[src/rtl/mips_ctrl_pkg.sv]
// Shared encodings for the multicycle MIPS control sequencer: state codes,
// op_class codes and a helper that classifies the unit-driving states.
package mips_ctrl_pkg;

    localparam int OPC_W = 3;

    typedef enum logic [3:0] {
        S_IDLE   = 4'd0,
        S_FETCH  = 4'd1,
        S_DECODE = 4'd2,
        S_EXEC   = 4'd3,
        S_MEM    = 4'd4,
        S_BRANCH = 4'd5,
        S_WB     = 4'd6,
        S_HALTED = 4'd7,
        S_FAULT  = 4'd8
    } state_t;

    localparam logic [OPC_W-1:0] OP_ALU    = 3'd0;
    localparam logic [OPC_W-1:0] OP_LOAD   = 3'd1;
    localparam logic [OPC_W-1:0] OP_STORE  = 3'd2;
    localparam logic [OPC_W-1:0] OP_BRANCH = 3'd3;
    localparam logic [OPC_W-1:0] OP_JUMP   = 3'd4;
    localparam logic [OPC_W-1:0] OP_HALT   = 3'd5;

    function automatic logic is_stage(input state_t s);
        return (s == S_FETCH) || (s == S_DECODE) || (s == S_EXEC) ||
               (s == S_MEM) || (s == S_BRANCH) || (s == S_WB);
    endfunction

endpackage

[src/rtl/stage_watchdog.sv]
// Per-stage cycle counter: cleared on state entry, counts while a stage is
// active and flags expiry in the TIMEOUT-th cycle of the stage.
module stage_watchdog #(
    parameter int TIMEOUT = 16
) (
    input  logic clk,
    input  logic rst_n,
    input  logic clear,
    input  logic run,
    output logic expired
);

    localparam int CW = (TIMEOUT > 2) ? $clog2(TIMEOUT) : 2;
    localparam logic [CW-1:0] LAST = CW'(TIMEOUT - 1);

    logic [CW-1:0] cnt;

    always_ff @(posedge clk) begin
        if (!rst_n) begin
            cnt <= '0;
        end else if (clear) begin
            cnt <= '0;
        end else if (run && (cnt != LAST)) begin
            cnt <= cnt + 1'b1;
        end
    end

    assign expired = run && (cnt == LAST);

endmodule

[src/rtl/multicycle_stage_sequencer.sv]
// Multicycle MIPS control FSM: steps the stage units one at a time through an
// enable/done handshake, retires instructions and traps hung stages.
module multicycle_stage_sequencer
    import mips_ctrl_pkg::*;
#(
    parameter int TIMEOUT = 16,
    parameter int CNT_W   = 32
) (
    input  logic             clk,
    input  logic             rst_n,
    input  logic             start,
    input  logic             halt_req,
    input  logic [OPC_W-1:0] op_class,
    input  logic             fetch_done,
    input  logic             decode_done,
    input  logic             exec_done,
    input  logic             mem_done,
    input  logic             branch_done,
    input  logic             wb_done,
    output logic             fetch_en,
    output logic             decode_en,
    output logic             exec_en,
    output logic             mem_en,
    output logic             branch_en,
    output logic             wb_en,
    output logic             pc_write,
    output logic             busy,
    output logic             fault,
    output logic [CNT_W-1:0] instr_count,
    output logic [3:0]       state_dbg
);

    state_t           state;
    state_t           state_nx;
    logic [OPC_W-1:0] opc;
    logic             fresh;
    logic             cur_done;
    logic             accept;
    logic             retire;
    logic             expired;

    stage_watchdog #(.TIMEOUT(TIMEOUT)) u_watchdog (
        .clk     (clk),
        .rst_n   (rst_n),
        .clear   (state_nx != state),
        .run     (is_stage(state)),
        .expired (expired)
    );

    always_comb begin
        cur_done = 1'b0;
        case (state)
            S_FETCH:  cur_done = fetch_done;
            S_DECODE: cur_done = decode_done;
            S_EXEC:   cur_done = exec_done;
            S_MEM:    cur_done = mem_done;
            S_BRANCH: cur_done = branch_done;
            S_WB:     cur_done = wb_done;
            default:  cur_done = 1'b0;
        endcase
    end

    // First cycle of a stage masks done left over from the previous request.
    assign accept = is_stage(state) && !fresh && cur_done;

    always_comb begin
        state_nx = state;
        retire   = 1'b0;
        case (state)
            S_IDLE:   if (start) state_nx = S_FETCH;
            S_FETCH:  if (accept) state_nx = S_DECODE;
            S_DECODE: begin
                if (accept) begin
                    case (op_class)
                        OP_ALU, OP_LOAD, OP_STORE, OP_BRANCH: state_nx = S_EXEC;
                        OP_JUMP:                              state_nx = S_BRANCH;
                        OP_HALT:                              state_nx = S_HALTED;
                        default:                              state_nx = S_FAULT;
                    endcase
                end
            end
            S_EXEC: begin
                if (accept) begin
                    case (opc)
                        OP_LOAD, OP_STORE: state_nx = S_MEM;
                        OP_BRANCH:         state_nx = S_BRANCH;
                        default:           state_nx = S_WB;
                    endcase
                end
            end
            S_MEM: begin
                if (accept) begin
                    if (opc == OP_LOAD) state_nx = S_WB;
                    else                retire   = 1'b1;
                end
            end
            S_BRANCH, S_WB: if (accept) retire = 1'b1;
            default: state_nx = state;
        endcase
        if (retire) state_nx = halt_req ? S_IDLE : S_FETCH;
        if (expired && !accept) state_nx = S_FAULT;
    end

    always_ff @(posedge clk) begin
        if (!rst_n) begin
            state       <= S_IDLE;
            opc         <= '0;
            fresh       <= 1'b0;
            instr_count <= '0;
            fetch_en    <= 1'b0;
            decode_en   <= 1'b0;
            exec_en     <= 1'b0;
            mem_en      <= 1'b0;
            branch_en   <= 1'b0;
            wb_en       <= 1'b0;
            pc_write    <= 1'b0;
            busy        <= 1'b0;
            fault       <= 1'b0;
        end else begin
            state <= state_nx;
            fresh <= (state_nx != state);
            if ((state == S_DECODE) && accept) opc <= op_class;
            if (retire) instr_count <= instr_count + 1'b1;
            fetch_en  <= (state_nx == S_FETCH);
            decode_en <= (state_nx == S_DECODE);
            exec_en   <= (state_nx == S_EXEC);
            mem_en    <= (state_nx == S_MEM);
            branch_en <= (state_nx == S_BRANCH);
            wb_en     <= (state_nx == S_WB);
            pc_write  <= retire;
            busy      <= is_stage(state_nx);
            fault     <= (state_nx == S_FAULT);
        end
    end

    assign state_dbg = state;

endmodule

[config.mk]
export PLATFORM = ihp-sg13g2
export DESIGN_NAME = multicycle_stage_sequencer
export DESIGN_NICKNAME = d
export VERILOG_FILES = /design/src/rtl/mips_ctrl_pkg.sv /design/src/rtl/stage_watchdog.sv /design/src/rtl/multicycle_stage_sequencer.sv
export SDC_FILE = /design/constraint.sdc
export NUM_CORES = 1
export LEC_CHECK = 0
export ABC_AREA = 1
export ABC_CLOCK_PERIOD_IN_PS = 2400
export BUFFER_PORTS_ARGS = -buffer_cell sg13g2_buf_4
export CAP_MARGIN = 20
export CORE_MARGIN = 20
export CORE_UTILIZATION = 45
export CTS_CLUSTER_SIZE = 8
export DETAILED_ROUTE_END_ITERATION = 10
export PLACE_DENSITY = 0.68
export SLEW_MARGIN = 20
export SYNTH_ARGS = -nofsm -noshare
export SYNTH_HDL_FRONTEND = slang
export SYNTH_HIERARCHICAL = 1
export SYNTH_SLANG_ARGS = --single-unit
[constraint.sdc]
create_clock -name clk -period 2.4 [get_ports clk]
set_clock_uncertainty 0.1 [all_clocks]
set_input_delay 0.36 -clock clk [delete_from_list [all_inputs] [get_ports clk]]
set_output_delay 0.36 -clock clk [all_outputs]
set_load 0.05 [all_outputs]
# ---- After elaboration in Yosys (flattened, before gate mapping)
# Cells that the tools add are included.
dict set report op_classes {
  bitwise_logic 1
  reduce_logical 24
  eq_ne 24
  addsub 2
  muxes 17
}
# operator n
set op_table {}
lappend op_table {{$add 32x1->32 const B} 1}
lappend op_table {{$mux 4} 8}
lappend op_table {{$eq 4x3->1 const B} 6}
lappend op_table {{$pmux 4 s5} 1}
lappend op_table {{$eq 4x2->1 const B} 4}
lappend op_table {{$eq 3x2->1 const B} 4}
lappend op_table {{$pmux 4 s3} 1}
lappend op_table {{$logic_or 1x1->1} 10}
lappend op_table {{$eq 4x1->1 const B} 2}
lappend op_table {{$eq 4x4->1 const B} 2}
lappend op_table {{$eq 3x1->1 const B} 2}
lappend op_table {{$eq 3x3->1 const B} 2}
lappend op_table {{$logic_and 1x1->1} 6}
lappend op_table {{$pmux 1 s6} 1}
lappend op_table {{$reduce_or 2->1} 3}
lappend op_table {{$add 4x1->4 const B} 1}
lappend op_table {{$logic_not 4->1} 1}
lappend op_table {{$mux 1} 4}
lappend op_table {{$ne 4x4->1} 1}
lappend op_table {{$ne 4x4->1 const B} 1}
lappend op_table {{$pmux 2 s2} 1}
lappend op_table {{$reduce_or 4->1} 1}
lappend op_table {{$logic_not 3->1} 1}
lappend op_table {{$logic_not 1->1} 2}
lappend op_table {{2 further kinds} 2}
dict set report totals {
  wordCells 82
  output_inout_bits 45
  ff_bits 53
}

# ---- Depth between registers and ports, before layout
# Gate-level depths: netlist of the first run.
dict set report logic_depth {
  word_depth 18
  depth_mapped 21
  mapped_depth_nobuf 21
}

# ---- Modules after synthesis
# The synthesis of the first run kept the hierarchy.
# module seq_area_each_um2 instances cells_per_inst area_each_um2
set by_module_without_submodules {}
lappend by_module_without_submodules {multicycle_stage_sequencer 2400.5 1 322 4719.2}
lappend by_module_without_submodules {stage_watchdog 196.0 1 28 397.4}

# ---- Worst setup path after synthesis of the first run
# No wires, ideal clock.
dict set report synth_timing {
  kind {register -> register}
  from {register state[0] (netlist: state_dbg[0])}
  to {register u_watchdog.cnt[2]}
  arrival_ps 1788
  period_less_slack_ps 2011
  required_ps 2177
  setup_ps 123
  path_stages_with_launch 20
  path_slack_ps 389
  path_cell_list {dfrbpq_1 > inv_2 > nand2_2 > a21o_1 > and2_1 > nand2_1 > nand3_1 > nor2_1 > nand2_1 > inv_1 > nor2_1 > nand2b_1 > xnor2_1 > nor3_1 > nand2b_1 > nor2_1 > inv_1 > nor2b_2 > o21ai_1 > a21oi_1}
}
# item line_no
set synth_rtl {}
lappend synth_rtl {{from (decl)} multicycle_stage_sequencer.sv:33} ;# state_t state;
lappend synth_rtl {{from (signal assigned)} multicycle_stage_sequencer.sv:120} ;# state <= state_nx;
lappend synth_rtl {{$eq 4x1->1 / $eq 4x2->1 (equally long branches)} mips_ctrl_pkg.sv:27} ;# return (s == S_FETCH) || (s == S_DECODE) || (s == S_EXEC) ||
lappend synth_rtl {{$logic_or 1x1->1 (3 in a row)} mips_ctrl_pkg.sv:27}
lappend synth_rtl {{$logic_or 1x1->1} mips_ctrl_pkg.sv:28} ;# (s == S_MEM) || (s == S_BRANCH) || (s == S_WB);
lappend synth_rtl {{$logic_or 1x1->1 (*)} mips_ctrl_pkg.sv:28}
lappend synth_rtl {{$logic_and 1x1->1 (*)} stage_watchdog.sv:28} ;# assign expired = run && (cnt == LAST);
lappend synth_rtl {{named net expired} multicycle_stage_sequencer.sv:40} ;# logic expired;
lappend synth_rtl {{$logic_and 1x1->1 (*)} multicycle_stage_sequencer.sv:101} ;# if (expired && !accept) state_nx = S_FAULT;
lappend synth_rtl {{$mux 4 (*)} multicycle_stage_sequencer.sv:101}
lappend synth_rtl {{$ne 4x4->1 (*)} multicycle_stage_sequencer.sv:45} ;# .clear (state_nx != state),
lappend synth_rtl {{$reduce_or 2->1 (no source line) (*)} --}
lappend synth_rtl {{to (signal assigned)} stage_watchdog.sv:24} ;# cnt <= cnt + 1'b1;
lappend synth_rtl {{to (decl)} stage_watchdog.sv:16} ;# logic [CW-1:0] cnt;
# The timed path passes the listed nets; every way through them passes the cells marked *.
# A chain may end at the register's enable or synchronous reset.

# ---- Worst setup path in the final report of the first run
dict set report layout_timing {
  from {register state[1] (netlist: state_dbg[1])}
  to {register u_watchdog.cnt[1]}
}
dict set report layout_between {
  elab_chain_len 14
}
# item line_no
set layout_rtl {}
lappend layout_rtl {{$eq 4x1->1 / $eq 4x2->1 (equally long branches)} {mips_ctrl_pkg.sv:27, multicycle_stage_sequencer.sv:52, multicycle_stage_sequencer.sv:69}}
lappend layout_rtl {{$logic_or 1x1->1 (3 in a row)} mips_ctrl_pkg.sv:27}
lappend layout_rtl {{$logic_or 1x1->1 (2 in a row)} mips_ctrl_pkg.sv:28}
lappend layout_rtl {{$logic_and 1x1->1 (2 in a row)} multicycle_stage_sequencer.sv:64} ;# assign accept = is_stage(state) && !fresh && cur_done;
lappend layout_rtl {{$mux 4, or another cell as far along} multicycle_stage_sequencer.sv:92} ;# if (accept) begin
lappend layout_rtl {{$pmux 4 s5 / $pmux 1 s2 (equally long branches)} multicycle_stage_sequencer.sv:69} ;# case (state)
lappend layout_rtl {{$mux 4} multicycle_stage_sequencer.sv:100} ;# if (retire) state_nx = halt_req ? S_IDLE : S_FETCH;
lappend layout_rtl {{$mux 4} multicycle_stage_sequencer.sv:101}
lappend layout_rtl {{$ne 4x4->1} multicycle_stage_sequencer.sv:45}
lappend layout_rtl {{$reduce_or 2->1 (no source line)} --}
# Parallel ways exist; a longest one is shown, timed or not.

==> results of run 1 <==
[registers in the layout (all words and copies together), names as in the netlist]
signal / cells
instr_count: 32
state_dbg: 4
u_watchdog/cnt: 4
opc: 3
branch_en: 1
busy: 1
decode_en: 1
exec_en: 1
fault: 1
fetch_en: 1
fresh: 1
mem_en: 1
pc_write: 1
wb_en: 1
[cell families (layout without fill, tap and decap cells)]
kind of cell	count (synthesis)	in the layout	synth area share, %
other	2	53	0.284
flip-flops	53	53	50.7
buffers and inverters	53	125	5.99
AO/OA/AOI/OAI	41	41	7.66
AND/OR/NAND/NOR	192	192	32.8
XOR/XNOR	9	9	2.55
[metrics by stage]
stage	hold slack [ns]	total power, uW	area (sq um)
final	0.206	1620	6490
after global routing	0.194	1670	6490
after CTS	0.199	1630	6480
after detailed placement	0.199	1310	6340
after global placement	0.196	1310	6340
after floorplan	0.186	1270	5490
[per-layer routing]
layer	vias to the layer above	part of all wire, %	track usage (%)
Metal1	1357	-	-
Metal2	1041	56	15.8
Metal3	24	43	9.64
Metal4	0	1.2	0
Metal5	-	0	0
[report_power, final]
part / internal [uW] / switching, uW
clock: 142 / 185
combinational: 29.8 / 53.8
sequential: 1200 / 5.63
[area by class of cell]
cell class | instances | area (sq um) | area share [%]
flip-flops and latches | 53 | 2600 | 40.0
tie cells | 53 | 385 | 5.93
multi-input cells | 242 | 2210 | 34.0
clock inverters | 3 | 16.3 | 0.252
repair buffers | 66 | 893 | 13.8
clock buffers | 9 | 131 | 2.01
inverters | 47 | 263 | 4.05
[critical path: cells and delay by family (launching register included)]
kind / cells / cell delay (ns)
AOI/OAI and AO/OA: 3 / 0.28
xor gates and xnor gates: 1 / 0.12
buffers and inverters: 2 / 0.12
DFF: 1 / 0.30
and+or+nand+nor: 9 / 1.11
[placed cells by master, fill, tap and decap left out]
cell,n
nor2b_2,3
inv_2,4
buf_4,66
nor3_2,4
nand2_1,60
xnor2_1,7
a22oi_1,1
and2_1,4
nor4_1,3
dfrbpq_1,53
nor2_1,39
a221oi_1,1
a21oi_1,26
a21o_1,2
and3_1,3
inv_1,46
nor3_1,24
nand3b_1,1
o21ai_1,10
buf_1,9
nor2_2,9
nand4_1,9
nor2b_1,6
nand2b_1,4
nand3_1,10
nand2b_2,2
nand2_2,11
xor2_1,2
a21oi_2,1
tiehi,53
[final timing paths]
kind	to	slack (ns)	depth (start not counted)
worst max register to register	u_watchdog/cnt[1]$_SDFFE_PP0P_	0.26	15
worst min register to register	instr_count[27]$_SDFFE_PN0P_	0.21	2
worst min-delay path	opc[0]$_SDFFE_PN0P_	0.21	3
worst max-delay path	u_watchdog/cnt[1]$_SDFFE_PP0P_	0.26	15
[repair_timing]
action,in CTS,in global routing
gates resized for setup,0,2
hold buffers,0,0
setup endpoints to repair,0,4
==> results_dict.tcl, run 1 <==
set metrics [dict create \
    setup_tns_ns 0 \
    fin_ws_ns 0.258 \
    cts.sinks 53 \
    synth_seq_cells 53 \
    cp_cell_sequence "nand2_2, a21o_1, and2_1, a21oi_2, nand2_2, nor4_1, nand4_1, nand3_1, nand2_1, xnor2_1, nor2_1, inv_1, nor2b_2, inv_1, a21oi_1" \
    synth_common_cells "nand2_1 (60), dfrbpq_1 (53), inv_1 (43)" \
    crit_required_ns 2.40 \
    syn2layout_area_growth_pct 26.9 \
    drt-total-wl_mm 9.56 \
    powerDensity_mw_per_mm2 249 \
    route.metal4.wl_microns 115 \
    grt_antenna_before_repair 0 \
    min_from "rst_n" \
    vdd_drop_max_uv 6310 \
    synth-seq-area-share_pct 50.7 \
    finalCriticalPeriod_ns 2.14 \
    grt_pass1_vias 2518 \
    vias 2422 \
    slowest_delay_ns 0.30 \
    routedWlPerCell_microns 20.2 \
    syn_inst 350 \
    worstPathArrival_ns 2.14 \
    numPortBuffers 57 \
    reg2reg_from "state_dbg[1]$_SDFF_PN0_" \
    clk_latency_ns 0.22 \
    setup_violations 0 \
    cts_tree "done" \
    ios 58 \
    fin_nets 485 \
    ctsLongestPathBuffers 2 \
    dp_hpwl_mm 7.88 \
    dieArea_sq_mm 0.0215 \
    fin_util_pct 60.0 \
    wl_metal2_mm 5.38 \
    fillers 607 \
    drtAntennaViolNets 0 \
    drc_errors 0 \
    path_clk_slew_ns 0.05 \
    rsz0062_at_grt "no" \
    synth_top_area_share_pct 50.7 \
    track_usage_pct 6.18 \
    synthFlopType "dfrbpq_1" \
    grt_start_max_net_pins 9 \
    tightestPinTransition_ns 0.274 \
    critPathKind "flip-flop to flip-flop" \
    htreeDepth 3 \
    core_area_sq_mm 0.0108 \
    maxCapViolations 0 \
    hold_path.class "input pin to flip-flop" \
    hold_viol_final 0 \
    diodes 0 \
    p_leak_uw 0.298 \
    fin_cells 473 \
    initialDrtViolationCount 125 \
    dieHeight_microns 147 \
    drv_fanout 0 \
    synth_top_area_cell "dfrbpq_1" \
    syn_avg_cell_area_sq_um 14.6 \
    fp.dieW_microns 147 \
    gp_congestion 0.503 \
    start_util_pct 47.3 \
    metal3_length_mm 4.07 \
    cp_max_fo 7 \
    synth.area.top_cells "dfrbpq_1 (51%), nand2_1 (8.5%), nor2_1 (5.7%)" \
    cts_root_buf "buf_4" \
    syn_area_sq_mm 0.00512 \
    start_kind "flip-flop" \
    grt_pass1_wl_mm 15.5 \
    taps 0 \
    firstDrtPassIters 4 \
    placed_cells 461 \
    status "complete, no violations" \
    fin_crit_sh_pct 89.3 \
    yosys_warnings 4 \
    num_rows 27 \
    yosysUniqueCellTypes 29 \
    drive_gt1_share_pct 21.1 \
    pre_cts_ws_ns 0.171 \
    vias_per_cell 5.12 \
    synth_most_common_cell "nand2_1" \
    cts_setup_buffers 0 \
    cp_slowest_cell "dfrbpq_1" \
    critPathLaunch "state_dbg[1]$_SDFF_PN0_" \
    max_freq_ghz 0.467 \
    report.final.slew_viol_count 0 \
    end_kind "flip-flop" \
    numCtsBuffers 9 \
    relSlewSlack_pct 89.1 \
    gr-total-overflow 0 \
]
Note: power is estimated with default switching activity, not from simulation.
==> run 2: changes to the inputs <==
--- a/config.mk
+++ b/config.mk
@@ -5,7 +5,6 @@
 export SDC_FILE = /design/constraint.sdc
 export NUM_CORES = 1
 export LEC_CHECK = 0
-export ABC_AREA = 1
 export ABC_CLOCK_PERIOD_IN_PS = 2400
 export BUFFER_PORTS_ARGS = -buffer_cell sg13g2_buf_4
 export CAP_MARGIN = 20
@@ -13,7 +12,7 @@
 export CORE_UTILIZATION = 45
 export CTS_CLUSTER_SIZE = 8
 export DETAILED_ROUTE_END_ITERATION = 10
-export PLACE_DENSITY = 0.68
+export PLACE_DENSITY = 0.67
 export SLEW_MARGIN = 20
 export SYNTH_ARGS = -nofsm -noshare
 export SYNTH_HDL_FRONTEND = slang
==> run 2 against run 1 <==
Fmax increased by 6.1%. Non-clock buffer count increased by 7. Cell count decreased by 4.7%. Synthesized cell count decreased by 6.3%. Global-route usage decreased by 0.097 points. Worst setup slack improved by 0.12 ns. Clock power about the same. Critical path depth decreased by 5. Via count increased by 0.45%. Combinational power increased by 29%. Critical path type unchanged.
==> results_dict.tcl, run 2 <==
set metrics [dict create \
    gp_congestion 0.496 \
    report.final.slew_viol_count 0 \
    syn_avg_cell_area_sq_um 16.4 \
    synth_common_cells "dfrbpq_1 (53), nor2_1 (48), xnor2_1 (27)" \
    synth_most_common_cell "dfrbpq_1" \
    start_kind "flip-flop" \
    vias_per_cell 5.39 \
    drive_gt1_share_pct 18.6 \
    path_clk_slew_ns 0.05 \
    powerDensity_mw_per_mm2 246 \
    rsz0062_at_grt "no" \
    htreeDepth 3 \
    cp_max_fo 8 \
    drtAntennaViolNets 0 \
    grt_antenna_before_repair 0 \
    diodes 0 \
    synth_top_area_share_pct 48.3 \
    setup_tns_ns 0 \
    grt_pass1_vias 2454 \
    maxCapViolations 0 \
    cp_cell_sequence "buf_1, nand2_2, nand3_1, nor2_1, o21ai_1, a221oi_1, xnor2_1, nand2_1, nand2b_1, nor3_1" \
    clk_latency_ns 0.23 \
    syn2layout_area_growth_pct 24.4 \
    cts_setup_buffers 0 \
    slowest_delay_ns 0.25 \
    fin_area_sq_mm 0.00668 \
    ctsLongestPathBuffers 2 \
    yosysUniqueCellTypes 33 \
    num_rows 28 \
    vdd_drop_max_uv 2650 \
    routedWlPerCell_microns 21.2 \
    finalCriticalPeriod_ns 2.02 \
    postPlaceCellArea_sq_mm 0.00654 \
    numPortBuffers 57 \
    grt_start_max_net_pins 9 \
    setup_violations 0 \
    synth_top_area_cell "dfrbpq_1" \
    syn_inst 328 \
    synth_seq_cells 53 \
    synthFlopType "dfrbpq_1" \
    tightestPinTransition_ns 0.390 \
    multi_input_area_sq_mm 0.00246 \
    taps 0 \
    vias 2433 \
    regMostFlops "instr_count" \
    fillers 639 \
    holdBufCountCts 0 \
    p_leak_uw 0.334 \
    numCtsBuffers 9 \
    final_cell_mix "buf_4 (68), dfrbpq_1 (53), tiehi (53), nor2_1 (48)" \
    yosys_warnings 4 \
    initialDrtViolationCount 162 \
    syn_area_sq_mm 0.00537 \
    drv_fanout 0 \
    dp_hpwl_mm 7.73 \
    firstDrtPassIters 4 \
    status "complete, no violations" \
    critPathKind "flip-flop to flip-flop" \
    grt_pass1_wl_mm 15.2 \
    dieHeight_microns 149 \
    cts_resized 0 \
    gr-total-overflow 0 \
    fin_nets 463 \
    regArea_sq_mm 0.00260 \
    final_common_cell "buf_4" \
    synth-seq-area-share_pct 48.3 \
    synth.area.top_cells "dfrbpq_1 (48%), xnor2_1 (7.3%), nor2_1 (6.5%)" \
    dieArea_sq_mm 0.0223 \
    worstPathArrival_ns 2.02 \
    relSlewSlack_pct 84.4 \
    end_kind "flip-flop" \
    crit_required_ns 2.40 \
    drc_errors 0 \
    fp.dieW_microns 149 \
    largest_reg_flops 32 \
    drt-total-wl_mm 9.54 \
    start_util_pct 46.6 \
    cp_slowest_cell "nor2_1" \
    max_freq_ghz 0.495 \
    cts_root_buf "buf_4" \
    ios 58 \
    cts_tree "done" \
    hold_path.class "input pin to flip-flop" \
    track_usage_pct 6.08 \
    cts.sinks 53 \
    core_area_sq_mm 0.0115 \
    hold_viol_final 0 \
    fin_crit_sh_pct 84.2 \
]
-- run 2: changes by cell type after synthesis, sizes merged, moves of 5 or more --
cell,change
a21oi,-13
and2,+5
and4,+6
buf,+7
inv,-23
mux2,+5
nand2,-51
nand3,+5
nor3,-10
nor4,+7
o21ai,+7
xnor2,+20
-- run 2: routing by layer --
layer	track usage, %	up-vias	routed length (microns)
Metal1	-	1341	-
Metal2	15.4	1051	5110
Metal3	9.65	41	4210
Metal4	0	0	219
Metal5	0	-	0
-- run 2: cell type report --
cell class,count,area share (%)
sequential,53,38.9
multi-input combinational,236,36.9
inverter,24,1.95
clock inverter,3,0.244
tie,53,5.76
timing repair buffer,73,14.4
clock buffer,9,1.95
-- run 2: power by group --
| part | internal, uW | switching, uW | total (uW) |
|---|---|---|---|
| logic | 42.3 | 65.6 | 108 |
| clock network | 142 | 183 | 325 |
| registers | 1200 | 6.02 | 1210 |
| total | 1390 | 255 | 1640 |
-- run 2: through the flow --
| stage | hold WS (ns) | setup WS (ns) | util, % | instances | power (uW) |
|---|---|---|---|---|---|
| final | 0.187 | 0.380 | 57.9 | 451 | 1640 |
| after global routing | 0.166 | 0.142 | 57.9 | 451 | 1700 |
| after CTS | 0.180 | 0.382 | 57.9 | 451 | 1650 |
| after detailed placement | 0.215 | 0.356 | 56.7 | 439 | 1330 |
| after global placement | 0.204 | 0.337 | 56.7 | 439 | 1330 |
| after floorplan | 0.183 | 0.489 | - | 379 | 1300 |
-- run 2: worst max-delay path, delay by kind of cell (launching register included) --
family / cells / cell delay [ns]
simple gates: 6 / 0.86
compound gates: 2 / 0.35
flops: 1 / 0.23
buf+inv: 1 / 0.18
xor+xnor: 1 / 0.16
-- run 2: kinds of logic (layout without fill, tap and decap cells) --
| family | count (synthesis) | in the layout | synth area share, % |
|---|---|---|---|
| xor gates and xnor gates | 32 | 32 | 8.65 |
| and+or+nand+nor | 162 | 162 | 28.8 |
| muxes | 5 | 5 | 1.69 |
| AOI/OAI and AO/OA | 37 | 37 | 6.72 |
| buffers and inverters | 37 | 109 | 5.51 |
| DFF | 53 | 53 | 48.3 |
| other | 2 | 53 | 0.270 |
-- run 2: path summary, 6_finish.rpt --
check	depth (start not counted)	slack, ns	to	startpoint
max	10	0.38	u_watchdog/cnt[2]$_SDFFE_PP0P_	state_dbg[1]$_SDFF_PN0_
min reg2reg	2	0.23	opc[2]$_SDFFE_PN0P_	opc[2]$_SDFFE_PN0P_
min	2	0.19	state_dbg[1]$_SDFF_PN0_	rst_n
max reg2reg	10	0.38	u_watchdog/cnt[2]$_SDFFE_PP0P_	state_dbg[1]$_SDFF_PN0_
==> run 3: changes to the inputs <==
--- a/config.mk
+++ b/config.mk
@@ -5,14 +5,15 @@
 export SDC_FILE = /design/constraint.sdc
 export NUM_CORES = 1
 export LEC_CHECK = 0
-export ABC_CLOCK_PERIOD_IN_PS = 2400
+export ABC_AREA = 1
+export ABC_CLOCK_PERIOD_IN_PS = 2000
 export BUFFER_PORTS_ARGS = -buffer_cell sg13g2_buf_4
 export CAP_MARGIN = 20
 export CORE_MARGIN = 20
 export CORE_UTILIZATION = 45
 export CTS_CLUSTER_SIZE = 8
 export DETAILED_ROUTE_END_ITERATION = 10
-export PLACE_DENSITY = 0.67
+export PLACE_DENSITY = 0.68
 export SLEW_MARGIN = 20
 export SYNTH_ARGS = -nofsm -noshare
 export SYNTH_HDL_FRONTEND = slang
==> constraint.sdc (replaced) <==
create_clock -name clk -period 2 [get_ports clk]
set_clock_uncertainty 0.1 [all_clocks]
set_input_delay 0.3 -clock clk [delete_from_list [all_inputs] [get_ports clk]]
set_output_delay 0.3 -clock clk [all_outputs]
set_load 0.05 [all_outputs]
==> run 3 against run 2 <==
Combinational power barely moved. Hold slack got worse by 0.037 ns. Global-route usage grew 0.055 points. Sequential share of layout area decreased by 1.2 points. Core utilization grew 5.9 points. Register-to-register slack lost 0.37 ns. Cell area increased by 3.5%. Largest cell class unchanged.
==> results_dict.tcl, run 3 (synthesized netlist as in run 1, its figures left out) <==
set metrics [dict create \
    grt_pass1_wl_mm 15.3 \
    vias_per_cell 5.01 \
    numPortBuffers 57 \
    final_cell_mix "buf_4 (66), nand2_1 (55), buf_1 (54), tiehi (53), dfrbpq_1 (49)" \
    diodes 0 \
    hold_path.class "input pin to flip-flop" \
    end_kind "flip-flop" \
    fin_area_sq_mm 0.00692 \
    final_common_cell "buf_4" \
    gr-total-overflow 0 \
    tightestPinTransition_ns 0.172 \
    max_freq_ghz 0.503 \
    vias 2612 \
    metal3_length_mm 4.45 \
    vdd_drop_max_uv 5990 \
    relSlewSlack_pct 93.1 \
    route.metal4.wl_microns 255 \
    postPlaceCellArea_sq_mm 0.00648 \
    ios 58 \
    rsz0062_at_grt "yes" \
    core_area_sq_mm 0.0108 \
    cp_common_cell "nand2_2" \
    cp_cell_sequence "inv_4, nand2_2, a21o_1, and2_1, a21oi_2, nand2_2, inv_2, nand2_2, buf_8, nor2_2, nand2b_2, nor2_2, nand2_2, nor2_2, nand2_2, nor2b_2, buf_1, nor2_1, nor3_1" \
    grt_start_max_net_pins 9 \
    drtAntennaViolNets 0 \
    grt_pass1_vias 2560 \
    track_usage_pct 6.14 \
    start_kind "flip-flop" \
    grt_antenna_before_repair 0 \
    drc_errors 0 \
    setup_violations 0 \
    initialDrtViolationCount 90 \
    report.final.slew_viol_count 0 \
    syn2layout_area_growth_pct 35.2 \
    setup_tns_ns 0 \
    dieHeight_microns 147 \
    drv_fanout 0 \
    cts.sinks 53 \
    dp_hpwl_mm 7.80 \
    fin_nets 533 \
    critPathKind "flip-flop to flip-flop" \
    status "complete, no violations" \
    powerDensity_mw_per_mm2 282 \
    start_util_pct 47.3 \
    numCtsBuffers 9 \
    maxCapViolations 0 \
    drive_gt1_share_pct 23.0 \
    cp_max_fo 6 \
    cts_root_buf "buf_4" \
    finalCriticalPeriod_ns 1.99 \
    wl_metal2_mm 5.19 \
    worstPathArrival_ns 1.99 \
    drt-total-wl_mm 9.89 \
    fin_crit_sh_pct 99.4 \
    ctsLongestPathBuffers 2 \
    path_clk_slew_ns 0.05 \
    regMostFlops "instr_count" \
    slowest_delay_ns 0.23 \
    crit_required_ns 2.00 \
    hold_viol_final 0 \
    num_rows 27 \
    p_leak_uw 0.272 \
    routedWlPerCell_microns 19.0 \
    cp_slowest_cell "dfrbpq_2" \
    fp.dieW_microns 147 \
    cts_tree "done" \
    taps 0 \
    firstDrtPassIters 4 \
    htreeDepth 3 \
    clk_latency_ns 0.23 \
    gp_congestion 0.504 \
    largest_reg_flops 32 \
    dieArea_sq_mm 0.0215 \
]
[run 3: path summary, 6_finish.rpt]
check | cells after the start | slack (ns) | startpoint | to
setup / recovery | 19 | 0.01 | state_dbg[0]$_SDFF_PN0_ | instr_count[30]$_SDFFE_PN0P_
setup reg to reg | 19 | 0.01 | state_dbg[0]$_SDFF_PN0_ | instr_count[30]$_SDFFE_PN0P_
hold reg to reg | 2 | 0.21 | instr_count[27]$_SDFFE_PN0P_ | instr_count[27]$_SDFFE_PN0P_
hold / removal | 3 | 0.15 | rst_n | opc[0]$_SDFFE_PN0P_
[run 3: repair_timing]
item	CTS	global route
endpoints found under the setup margin	5	23
gates resized for setup	2	19
setup buffers	0	29
pin swaps	1	13
hold buffers	0	0
[run 3: cell type report]
type	instances	area, sq um
Fill cell	608	3910
Sequential cell	53	2600
Multi-Input combinational cell	242	2250
Timing Repair Buffer	114	1260
Tie cell	53	385
Inverter	47	272
Clock buffer	9	131
Clock inverter	3	16.3
[run 3: power breakdown]
part	total (uW)	switching (uW)	internal, uW
sequential	1450	6.55	1440
clock	394	223	171
combinational	108	66.9	41.6
[run 3: stage by stage]
step	setup WS, ns	std cells	utilization (%)	total power, uW	hold WS (ns)
after floorplan	0.00288	401	-	1530	0.186
after global placement	0.0249	480	59.9	1570	0.198
after detailed placement	-0.0000314	480	59.9	1570	0.206
after CTS	0.00364	492	61.4	1960	0.142
after global routing	-0.154	521	63.9	2020	0.135
final	0.0127	521	63.9	1950	0.150
[run 3: worst max-delay path, delay by kind of cell (launching register included)]
family	cells	cell delay (ns)
AND/OR/NAND/NOR	13	1.04
flip-flops	1	0.23
buffers and inverters	4	0.29
AO/OA/AOI/OAI	2	0.22
[run 3: routing by layer]
layer	up-vias	global-route usage [%]	share of wire, %
Metal4	0	0	2.6
Metal5	-	0	0
Metal3	37	10.4	45
Metal1	1455	-	-
Metal2	1120	14.6	52
